<file path="src/rtl/seq_mult_ctrl_dp.sv">
// Serial pattern detector that launches a WIDTH-cycle shift-add multiply of A x B per accepted match.
// Optional feature: define SEQ_MULT_ACCUM_EN to accumulate products into data_path_out instead of overwriting.
module seq_mult_ctrl_dp #(
    parameter int                 WIDTH   = 4,
    parameter int                 PAT_LEN = 4,
    parameter logic [PAT_LEN-1:0] PATTERN = 4'b1101
) (
    input  logic                 clk,
    input  logic                 rst_n,
    input  logic                 d_in,
    input  logic [WIDTH-1:0]     A,
    input  logic [WIDTH-1:0]     B,
    output logic [2*WIDTH-1:0]   data_path_out,
    output logic                 busy,
    output logic                 done
);

    localparam int BIT_CW  = $clog2(PAT_LEN + 1);
    localparam int STEP_CW = (WIDTH > 1) ? $clog2(WIDTH) : 1;

    localparam logic [BIT_CW-1:0]  BITS_FULL = BIT_CW'(PAT_LEN);
    localparam logic [BIT_CW-1:0]  BITS_QUAL = BIT_CW'(PAT_LEN - 1);
    localparam logic [STEP_CW-1:0] STEP_LAST = STEP_CW'(WIDTH - 1);

    localparam logic [0:0] S_IDLE = 1'b0;
    localparam logic [0:0] S_MULT = 1'b1;

    // Controller state is kept as a plain named register so checkers can bind to it.
    logic [0:0]           state;
    logic [PAT_LEN-2:0]   sreg;
    logic [BIT_CW-1:0]    bit_cnt;
    logic [STEP_CW-1:0]   step_cnt;
    logic [2*WIDTH-1:0]   mcand;
    logic [WIDTH-1:0]     mplr;
    logic [2*WIDTH-1:0]   prod;

    logic [PAT_LEN-1:0]   window;
    logic                 qualified;
    logic                 match;
    logic [2*WIDTH-1:0]   prod_next;
    logic                 last_step;
    logic [2*WIDTH-1:0]   result_next;

    // Window includes the bit arriving at this edge; the qualifier counts it too.
    assign window    = {sreg, d_in};
    assign qualified = (bit_cnt >= BITS_QUAL);
    assign match     = qualified && (window == PATTERN);

    assign prod_next = prod + (mplr[0] ? mcand : '0);
    assign last_step = (state == S_MULT) && (step_cnt == STEP_LAST);

`ifdef SEQ_MULT_ACCUM_EN
    assign result_next = data_path_out + prod_next;
`else
    assign result_next = prod_next;
`endif

    assign busy = (state == S_MULT);

    always_ff @(posedge clk) begin
        if (!rst_n) begin
            sreg    <= '0;
            bit_cnt <= '0;
        end else begin
            sreg <= window[PAT_LEN-2:0];
            if (bit_cnt != BITS_FULL) begin
                bit_cnt <= bit_cnt + 1'b1;
            end
        end
    end

    always_ff @(posedge clk) begin
        if (!rst_n) begin
            state         <= S_IDLE;
            step_cnt      <= '0;
            mcand         <= '0;
            mplr          <= '0;
            prod          <= '0;
            data_path_out <= '0;
            done          <= 1'b0;
        end else begin
            done <= 1'b0;
            case (state)
                S_IDLE: begin
                    if (match) begin
                        mcand    <= {{WIDTH{1'b0}}, A};
                        mplr     <= B;
                        prod     <= '0;
                        step_cnt <= '0;
                        state    <= S_MULT;
                    end
                end
                S_MULT: begin
                    prod     <= prod_next;
                    mcand    <= mcand << 1;
                    mplr     <= mplr >> 1;
                    step_cnt <= step_cnt + 1'b1;
                    // Matches seen here, including on the completing edge, are intentionally ignored.
                    if (last_step) begin
                        data_path_out <= result_next;
                        done          <= 1'b1;
                        state         <= S_IDLE;
                    end
                end
                default: begin
                    state <= S_IDLE;
                end
            endcase
        end
    end

endmodule

</file>
<file path="config.mk">
export PLATFORM = asap7
export DESIGN_NAME = seq_mult_ctrl_dp
export DESIGN_NICKNAME = d
export VERILOG_FILES = /design/src/rtl/seq_mult_ctrl_dp.sv
export SDC_FILE = /design/constraint.sdc
export NUM_CORES = 1
export LEC_CHECK = 0
export ABC_AREA = 1
export BUFFER_PORTS_ARGS = -buffer_cell BUFx3_ASAP7_75t_R
export CAP_MARGIN = 20
export CORE_ASPECT_RATIO = 2
export CORE_UTILIZATION = 40
export CORNER = BC
export DETAILED_ROUTE_END_ITERATION = 16
export GPL_TIMING_DRIVEN = 1
export SLEW_MARGIN = 10
export SYNTH_ARGS = -nofsm -noshare
export SYNTH_HDL_FRONTEND = slang
export SYNTH_SLANG_ARGS = --single-unit
</file>
<file path="constraint.sdc">
# times in ps, capacitances in fF
create_clock -name clk -period 200 [get_ports clk]
set_input_delay 20 -clock clk [delete_from_list [all_inputs] [get_ports clk]]
set_output_delay 20 -clock clk [all_outputs]
set_load 5 [all_outputs]
</file>
==> flow_summary_export.csv, run 1 <==
group,metric,value,unit
sta,clock.fmax,5.027,GHz
synth,synth_top_cells_by_area,"DFFHQNx1, AND2x2, NOR2x1",
worst_setup_path,crit-reg2reg-launch,"mplr[0]$_SDFFE_PN0P_",
clock_network,clk_pin_slew,18,ps
synth,synthArstFlopShare,0,%
power,p_per_area,14010,nW/um^2
place,postPlaceCellArea,35.81,sq um
synth,synth_flop_cell,"DFFHQNx1",
global_route,grt_pass1_wl,892,um
clock_network,cts_tree,"built",
synth,yosys.area.top_type_share,36.19,%
cells_and_area,layout_common_cells,"INVx1, BUFx3, DFFHQNx1",
synth,synth_cells,246,
global_route,first_global_vias,1990,
synth,ys_types,30,
synth,synth_sequential_area_ratio,36.19,%
cells_and_area,antenna_cells,0,
sta,fin_crit,198.9,ps
synth,synth_warnings,1,
clock_network,cts.sinks,38,
synth,synth-seq-cells,38,
floorplan,dieArea,117.6,sq um
cells_and_area,area_delta_synth_final,22.81,%
floorplan,fp.dieH,14.37,um
route,num_vias,1986,
sta,worst_pin_slew,46.24,ps
route,m3_length,338,um
cells_and_area,fin_nets,302,
sta,setup_ws,1.056,ps
route,drt_first_pass_iters,2,
synth,syn_area_per_cell,0.1245,sq um
sta,min_period_over_period,99.47,%
sta,slew_headroom,85.55,%
worst_setup_path,cp.arrival,231,ps
cells_and_area,final_common_cell,"INVx1",
global_route,grt_max_degree,23,
sta,skew,2.908,ps
floorplan,core_area,74.80,sq um
sta,drv_slew,0,
place,place_hpwl,455.4,um
flow_run,drv_cap,0,
floorplan,ios,21,
route,wl_m4,24,um
place,routabilityCongestion,0.5139,
sta,hold_violations,0,
worst_setup_path,cp-end-kind,"register",
sta,setup_viol,0,
cells_and_area,final_core_util,50.27,%
synth,synth_area,30.62,sq um
power,finalPower,0.0005269,W
worst_setup_path,endpoint,"prod[4]$_SDFFE_PN0P_",
global_route,track_usage,6.175,%
global_route,overflow,0,
route,ant_nets,0,
synth,syn_nets,258,
run_status,outcome,"finished, final reports clean",
cells_and_area,finalInstanceArea,37.60,sq um
worst_setup_path,r2r_end,"prod[4]$_SDFFE_PN0P_",
worst_setup_path,r2r_slack,1,ps
cells_and_area,drive_gt1_share,38.14,%
route,drc,0,
route,routed_wl,547,um
worst_setup_path,worstSetupStartpoint,"mplr[0]$_SDFFE_PN0P_",
floorplan,rows,45,
route,drt-m2-wl,168,um
sta,rsz0062_at_grt,"true",
power,p_leak,25.10,nW
min_path,hold_path_class,"in -> reg",
clock_network,insertion_delay,42,ps
synth,yosysTopAreaCell,"DFFHQNx1",
power,irDropWorstVdd,3.240,mV
route,avgRoutedWirePerCell,1.436,um
worst_setup_path,critical_path_class,"reg -> reg",
route,top_layer,"M5",
clock_network,clk_path_buf_depth,2,
floorplan,die_x,8.186,um
route,drt_iter0_markers,42,
clock_network,cts_root_buf,"BUFx4",
worst_setup_path,path_max_fanout,6,
place,io_buffers,20,
worst_setup_path,start_kind,"register",
clock_network,htreeDepth,2,
route,viasPerCell,5.213,
worst_setup_path,critical_path_required,232,ps
worst_setup_path,r2r_cells,8,
floorplan,floorplan.initialDensity,40.94,%
clock_network,cts_buffers,5,
place,dp_slack,-4.347,ps
final cells by class:
| type | instances | area [sq um] |
|---|---|---|
| Fill cell | 402 | 37.19 |
| Multi-Input combinational cell | 155 | 16.84 |
| Tap cell | 90 | 2.624 |
| Timing Repair Buffer | 45 | 4.053 |
| Sequential cell | 38 | 11.10 |
| Clock buffer | 8 | 0.9331 |
| Inverter | 45 | 2.056 |
worst min path at each step:
stage	startpoint	to	slack [ps]	depth (start not counted)
detailed placement	data_path_out[5]$_SDFFE_PN0P_	data_path_out[5]$_SDFFE_PN0P_	35	1
global placement	data_path_out[5]$_SDFFE_PN0P_	data_path_out[5]$_SDFFE_PN0P_	35	1
floorplan	d_in	sreg[0]$_SDFF_PN0_	23	1
CTS	d_in	sreg[0]$_SDFF_PN0_	0.07	3
finish	rst_n	bit_cnt[1]$_SDFFE_PN0P_	4	2
global route	rst_n	bit_cnt[1]$_SDFFE_PN0P_	3	2
synth_stat cells (4+ instances only):
cell	instances
OA21x2	7
NAND2x1	18
INVx2	4
AND3x1	4
INVx1	41
AOI21x1	12
NOR2x1	22
AND2x2	25
AO32x1	7
AO21x1	17
BUFx2	4
DFFHQNx1	38
XOR2x2	8
OAI21x1	14
worst max-delay path, cell delays in order (launching register included):
cell	delay, ps
DFFHQNx2	60
BUFx6f	21
OA21x2	18
NOR2x1	12
NAND3x1	21
NAND2x1	10
XOR2x2	28
NAND2x1	8
AOI21x1	9
report_power, final:
| part | total, W | switching [W] | internal (W) |
|---|---|---|---|
| Combinational | 0.0000273 | 0.0000127 | 0.0000146 |
| Clock | 0.000209 | 0.0000968 | 0.000112 |
| Sequential | 0.000291 | 0.00000244 | 0.000288 |
| Total | 0.000527 | 0.000112 | 0.000415 |
per-stage QoR:
step,hold slack [ps],std cells,TNS [ps]
finish,3.715,381,0
global route,3.172,381,-12.61
CTS,0.07482,377,-0.3269
detailed placement,34.99,365,-14.57
global placement,34.74,365,-10.51
floorplan,22.95,246,-7.330
cells by family after synthesis:
family / after synthesis / share of synthesized area [%]
xor+xnor: 8 / 4.190
flops: 38 / 36.19
buf+inv: 53 / 9.571
simple gates: 81 / 25.95
compound gates: 65 / 23.43
fa+ha+maj: 1 / 0.6667
metal layers:
layer,track usage (%),up-vias
M3,15.65,53
M6,0,0
M2,9.512,1053
M1,-,865
M5,2.456,0
M4,1.803,15
M7,0,-
sequential cells by signal, indices dropped and copies added (netlist names):
register       flops
done               1
sreg               3
busy               1
mcand              8
data_path_out      8
step_cnt           2
mplr               4
bit_cnt            3
prod               8
timing repair:
action | 4_1_cts | 5_1_grt
hold endpoints to repair | 3 | 1
pin swaps | 3 | 9
setup buffers | 1 | 3
resized for setup | 4 | 1
setup endpoints to repair | 3 | 9
hold buffers | 3 | 1
No activity file was read; power rests on OpenSTA's default activity.
==> run 2, diff against run 1 <==
- ABC_AREA: 1 -> unset
- clock period: 200 -> 190 ps (I/O delays scaled with it)
==> flow_summary_export.csv, run 2 <==
group,metric,value,unit
route,drt_iter0_markers,29,
clock_network,cts_buffers,5,
cells_and_area,top_regs,"data_path_out x8, mcand x8, prod x8",
sta,clock.fmax,4.583,GHz
run_status,outcome,"finished, violations left",
power,power.switching,0.0001159,W
synth,synth-seq-cells,38,
worst_setup_path,cp.arrival,260,ps
sta,min_period_over_period,114.9,%
floorplan,dieArea,114.2,sq um
synth,synthArstFlopShare,0,%
cells_and_area,fillCellCount,406,
sta,setup_viol,12,
worst_setup_path,critPathTopFamily,"compound AO/OA/AOI/OAI gates",
floorplan,die_x,8.073,um
sta,worst_pin_slew,68.68,ps
sta,drv_slew,0,
worst_setup_path,path_buf_inv,1,
synth,yosys.area.top_type_share,37.55,%
worst_setup_path,cp-end-kind,"register",
worst_setup_path,r2r_slack,-28,ps
cells_and_area,fin_nets,283,
worst_setup_path,timing.critical_path.mode_cell,"OA21x2",
global_route,grt_pass1_wl,895,um
place,place_inst,343,
flow_run,drv_cap,0,
route,drc,0,
worst_setup_path,critical_path_class,"reg -> reg",
cells_and_area,drive_gt1_share,49.26,%
clock_network,cts.sinks,38,
global_route,grt_max_degree,23,
route,routed_wl,554,um
cells_and_area,finalInstanceArea,36.70,sq um
power,p_sw_share,22.52,%
route,num_vias,1983,
place,routabilityCongestion,0.4906,
clock_network,cts_tree,"built",
power,combPwrFrac,4.9,%
route,drt_first_pass_iters,2,
clock_network,clk_pin_slew,17,ps
synth,ys_types,32,
synth,synth.most_common_cell,"DFFHQNx1",
sta,setup_ws,-28.22,ps
cells_and_area,finalNonFillerCells,360,
global_route,first_global_vias,2016,
synth,synth_warnings,1,
sta,tns,-120.1,ps
sta,hold_violations,0,
sta,skew,2.282,ps
power,internal_power,0.0003987,W
sta,rsz0062_at_grt,"true",
cells_and_area,layout_common_cells,"BUFx3, DFFHQNx1, INVx1",
sta,fin_crit,218.2,ps
floorplan,fp.dieH,14.15,um
cells_and_area,final_core_util,51.54,%
synth,syn_nets,236,
place,io_buffers,20,
power,p_leak,26.55,nW
clock_network,clk_path_buf_depth,2,
synth,syn_area_per_cell,0.1317,sq um
worst_setup_path,critical_path_required,231,ps
power,p_per_area,14020,nW/um^2
sta,slew_headroom,78.54,%
floorplan,core_area,71.21,sq um
sta,whs,7.236,ps
place,postPlaceCellArea,34.95,sq um
global_route,track_usage,6.367,%
worst_setup_path,cpMaxStageDelayCell,"DFFHQNx1",
cells_and_area,final_common_cell,"BUFx3",
cells_and_area,antenna_cells,0,
clock_network,htreeDepth,2,
synth,synth_flop_cell,"DFFHQNx1",
synth,yosys-top-cells-count,"DFFHQNx1, INVx1, AND2x2, NOR2x1, OAI22x1",
clock_network,insertion_delay,42,ps
power,pwr-share-clk,35.1,%
synth,synth_top_cells_by_area,"DFFHQNx1, OAI22x1, AND2x2",
floorplan,rows,44,
cells_and_area,area_delta_synth_final,24.36,%
clock_network,cts_root_buf,"BUFx4",
worst_setup_path,slowest_delay,42,ps
worst_setup_path,path_cells,"OR3x2 -> FAx1 -> INVx1 -> AO221x1 -> OA21x2 -> OA21x2 -> OA22x2 -> XNOR2x1 -> AO32x1",
min_path,hold_path_class,"in -> reg",
route,viasPerCell,5.508,
route,ant_nets,0,
synth,synth_area,29.51,sq um
power,p_seq_share,60.0,%
place,place_hpwl,429.9,um
synth,synth_sequential_area_ratio,37.55,%
worst_setup_path,path_max_fanout,3,
global_route,overflow,0,
worst_setup_path,start_kind,"register",
floorplan,floorplan.initialDensity,41.44,%
route,avgRoutedWirePerCell,1.539,um
power,irDropWorstVdd,2.955,mV
floorplan,ios,21,
synth,synth_cells,224,
run_status,violations,"setup timing",
synth,yosysTopAreaCell,"DFFHQNx1",
-- run 2: changes by cell type after synthesis, moves of 6 or more --
cell	delta
BUFx2	+7
AO21x1	-7
XNOR2x2	+9
AND2x2	-8
INVx1	-16
NAND2x1	-6
OAI21x1	-10
OAI22x1	+13
XOR2x2	-6
OA211x2	+9
AOI21x1	-10
-- run 2: area by class of cell --
cell class	count	area, sq um	share of cell area (%)
multi-input cells	142	15.78	42.99
flip-flops and latches	38	11.10	30.23
repair buffers	59	5.438	14.82
well taps	88	2.566	6.992
inverters	25	1.094	2.980
clock buffers	7	0.6561	1.788
clock inverters	1	0.07290	0.1986
-- run 2: kinds of logic after synthesis --
group	Yosys count	synth area share (%)
xor+xnor	14	7.757
buf+inv	44	9.387
simple gates	65	19.47
compound gates	59	23.81
flops	38	37.55
fa+ha+maj	4	2.026
-- run 2: layer usage --
layer | wire (um) | track usage (%) | share of wire, %
M5 | 15 | 2.557 | 2.7
M7 | 0 | 0 | 0
M3 | 336 | 16.25 | 61
M4 | 22 | 1.863 | 4.0
M6 | 0 | 0 | 0
M2 | 179 | 9.744 | 32
-- run 2: through the flow --
| stage | power, W | setup WS [ps] |
|---|---|---|
| floorplan | 0.0003351 | -48.27 |
| global placement | 0.0003428 | -28.05 |
| detailed placement | 0.0003430 | -32.00 |
| CTS | 0.0005179 | -26.57 |
| global route | 0.0005248 | -33.43 |
| finish | 0.0005147 | -28.22 |
-- run 2: path summary, 6_finish.rpt --
check / from / to / cells after the start
setup / recovery: mplr[0]$_SDFFE_PN0P_ / prod[6]$_SDFFE_PN0P_ / 9
hold reg to reg: data_path_out[1]$_SDFFE_PN0P_ / data_path_out[1]$_SDFFE_PN0P_ / 1
setup reg to reg: mplr[0]$_SDFFE_PN0P_ / prod[6]$_SDFFE_PN0P_ / 9
hold / removal: A[0] / mcand[0]$_SDFFE_PN0P_ / 3
-- run 2: worst min-delay path: stages --
cell and delay [ps]:
BUFx2 10, BUFx3 11, OA211x2 21
-- run 2: repair_timing --
| action | CTS | global route |
|---|---|---|
| setup endpoints to repair | 12 | 12 |
| hold endpoints to repair | 10 | 0 |
| setup buffers | 5 | 1 |
| gates resized for setup | 9 | 1 |
| hold buffers | 5 | 0 |
| pin swaps | 10 | 3 |
-- run 2: power by group through the flow --
stage | Clock (W) | Sequential, W | Combinational [W]
2_1_floorplan | 0 | 0.000320 | 0.0000155
3_3_place_gp | 0 | 0.000320 | 0.0000229
3_5_place_dp | 0 | 0.000320 | 0.0000230
4_1_cts | 0.000183 | 0.000309 | 0.0000254
5_1_grt | 0.000190 | 0.000309 | 0.0000263
6_report | 0.000181 | 0.000309 | 0.0000251
==> run 3, diff against run 2 <==
--- a/config.mk
+++ b/config.mk
@@ -14,2 +14,3 @@
 export GPL_TIMING_DRIVEN = 1
+export RECOVER_POWER = 25
 export SLEW_MARGIN = 10
==> constraint.sdc (replaced) <==
# times in ps, capacitances in fF
create_clock -name clk -period 190 [get_ports clk]
set_input_delay 38 -clock clk [delete_from_list [all_inputs] [get_ports clk]]
set_output_delay 38 -clock clk [all_outputs]
set_load 5 [all_outputs]
==> flow_summary_export.csv, run 3 (synthesis results as in run 2) <==
group,metric,value,unit
route,drc,0,
floorplan,ios,21,
sta,worst_pin_slew,72.88,ps
sta,setup_ws,-29.50,ps
worst_setup_path,crit-reg2reg-launch,"mplr[0]$_SDFFE_PN0P_",
place,routabilityCongestion,0.4942,
power,p_per_area,14130,nW/um^2
global_route,first_global_vias,1974,
cells_and_area,top_regs,"data_path_out x8, mcand x8, prod x8",
worst_setup_path,critical_path_required,232,ps
power,finalPower,0.0005180,W
floorplan,core_area,71.21,sq um
clock_network,cts_root_buf,"BUFx4",
sta,min_period_over_period,115.5,%
worst_setup_path,r2r_cells,9,
route,drt_first_pass_iters,2,
power,internal_power,0.0003901,W
global_route,overflow,0,
power,p_leak,26.99,nW
route,drt_iter0_markers,34,
cells_and_area,drive_gt1_share,48.89,%
cells_and_area,final_core_util,51.49,%
cells_and_area,finalNonFillerCells,358,
place,place_hpwl,416.7,um
clock_network,clk_path_buf_depth,2,
clock_network,insertion_delay,43,ps
floorplan,dieArea,114.2,sq um
floorplan,fp.dieH,14.15,um
cells_and_area,antenna_cells,0,
worst_setup_path,cp-end-kind,"register",
floorplan,rows,44,
worst_setup_path,critical_path_class,"reg -> reg",
power,pwr-share-clk,36.1,%
cells_and_area,fin_nets,281,
power,irDropWorstVdd,3.550,mV
global_route,grt_pass1_wl,876,um
clock_network,cts.sinks,38,
worst_setup_path,path_max_fanout,3,
worst_setup_path,r2r_end,"prod[6]$_SDFFE_PN0P_",
sta,hold_violations,0,
clock_network,ctsHoldBuffers,0,
worst_setup_path,start_kind,"register",
power,p_seq_share,59.5,%
route,ant_nets,0,
clock_network,cts_tree,"built",
flow_run,drv_cap,0,
worst_setup_path,endpoint,"prod[6]$_SDFFE_PN0P_",
sta,slew_headroom,77.22,%
route,num_vias,1965,
power,power.switching,0.0001278,W
route,avgRoutedWirePerCell,1.514,um
power,combPwrFrac,4.4,%
clock_network,cts_buffers,5,
worst_setup_path,r2r_slack,-30,ps
sta,drv_slew,0,
sta,rsz0062_at_grt,"true",
sta,setup_viol,12,
min_path,hold_path_class,"in -> reg",
worst_setup_path,worstSetupStartpoint,"mplr[0]$_SDFFE_PN0P_",
route,viasPerCell,5.489,
run_status,violations,"setup timing",
sta,clock.fmax,4.556,GHz
power,p_sw_share,24.68,%
cells_and_area,final_common_cell,"BUFx3",
place,place_inst,343,
route,routed_wl,542,um
sta,skew,2.772,ps
worst_setup_path,cp.arrival,261,ps
clock_network,htreeDepth,2,
place,io_buffers,20,
floorplan,floorplan.initialDensity,41.44,%
global_route,track_usage,6.285,%
sta,fin_crit,219.5,ps
global_route,grt_max_degree,32,
floorplan,die_x,8.073,um
cells_and_area,layout_common_cells,"BUFx3, DFFHQNx1, INVx1",
run_status,outcome,"finished, violations left",
sta,whs,5.904,ps
clock_network,clk_pin_slew,19,ps
cells_and_area,area_delta_synth_final,24.26,%
-- run 3: cell count changes in the layout (fill, tap and decap cells not counted), sizes merged --
cell | before | now
BUF | 66 | 62
INV | 26 | 28
-- run 3: how the worst min path moves through the flow --
stage | cells after the start | end | start | slack [ps]
2_1_floorplan | 1 | data_path_out[2]$_SDFFE_PN0P_ | data_path_out[2]$_SDFFE_PN0P_ | 34
3_3_place_gp | 1 | data_path_out[2]$_SDFFE_PN0P_ | data_path_out[2]$_SDFFE_PN0P_ | 35
3_5_place_dp | 1 | data_path_out[2]$_SDFFE_PN0P_ | data_path_out[2]$_SDFFE_PN0P_ | 35
4_1_cts | 2 | sreg[0]$_SDFF_PN0_ | d_in | 5
5_1_grt | 2 | sreg[0]$_SDFF_PN0_ | d_in | 4
6_report | 2 | sreg[0]$_SDFF_PN0_ | d_in | 6
-- run 3: power groups by stage --
| stage | registers, W | logic, W | clock network, W |
|---|---|---|---|
| CTS | 0.000308 | 0.0000232 | 0.000190 |
| detailed placement | 0.000320 | 0.0000231 | 0 |
| finish | 0.000308 | 0.0000227 | 0.000187 |
| global route | 0.000308 | 0.0000240 | 0.000198 |
| floorplan | 0.000320 | 0.0000155 | 0 |
| global placement | 0.000320 | 0.0000229 | 0 |
-- run 3: per-layer routing --
metal / vias to the layer above / part of all wire (%) / wire length, um / global-route usage (%)
M7: - / 0 / 0 / 0
M6: 0 / 0 / 0 / 0
M5: 0 / 3.3 / 18 / 2.821
M4: 17 / 4.2 / 23 / 1.827
M3: 54 / 59 / 322 / 15.70
M2: 1069 / 33 / 178 / 9.777
M1: 825 / - / - / -
-- run 3: repair_timing --
| item | in CTS | in global routing |
|---|---|---|
| resized for setup | 8 | 3 |
| pin swaps | 6 | 4 |
| setup buffers | 7 | 2 |
| gates cloned | 0 | 0 |
| endpoints found under the setup margin | 12 | 12 |
-- run 3: final cells by class --
cell class | instances | area [sq um]
clock buffer | 5 | 0.5103
clock inverter | 3 | 0.2479
fill | 406 | 34.54
inverter | 25 | 1.094
multi-input combinational | 142 | 15.78
sequential | 38 | 11.10
tap | 88 | 2.566
timing repair buffer | 57 | 5.380
-- run 3: critical path: stages, from the launching register on --
cell      delay (ps)
DFFHQNx1          42
OR3x2             30
FAx1              20
INVx1             15
AO221x1           23
OA21x2            13
OA21x2            18
OA22x2            19
XNOR2x1           16
AO32x1            23
-- run 3: through the flow --
stage	instance area, sq um	setup TNS (ps)	setup WS [ps]
finish	36.67	-117.1	-29.50
detailed placement	35.01	-176.1	-32.18
CTS	36.70	-127.3	-27.09
floorplan	29.68	-185.0	-48.27
global route	36.67	-174.0	-34.69
global placement	35.01	-147.2	-27.81
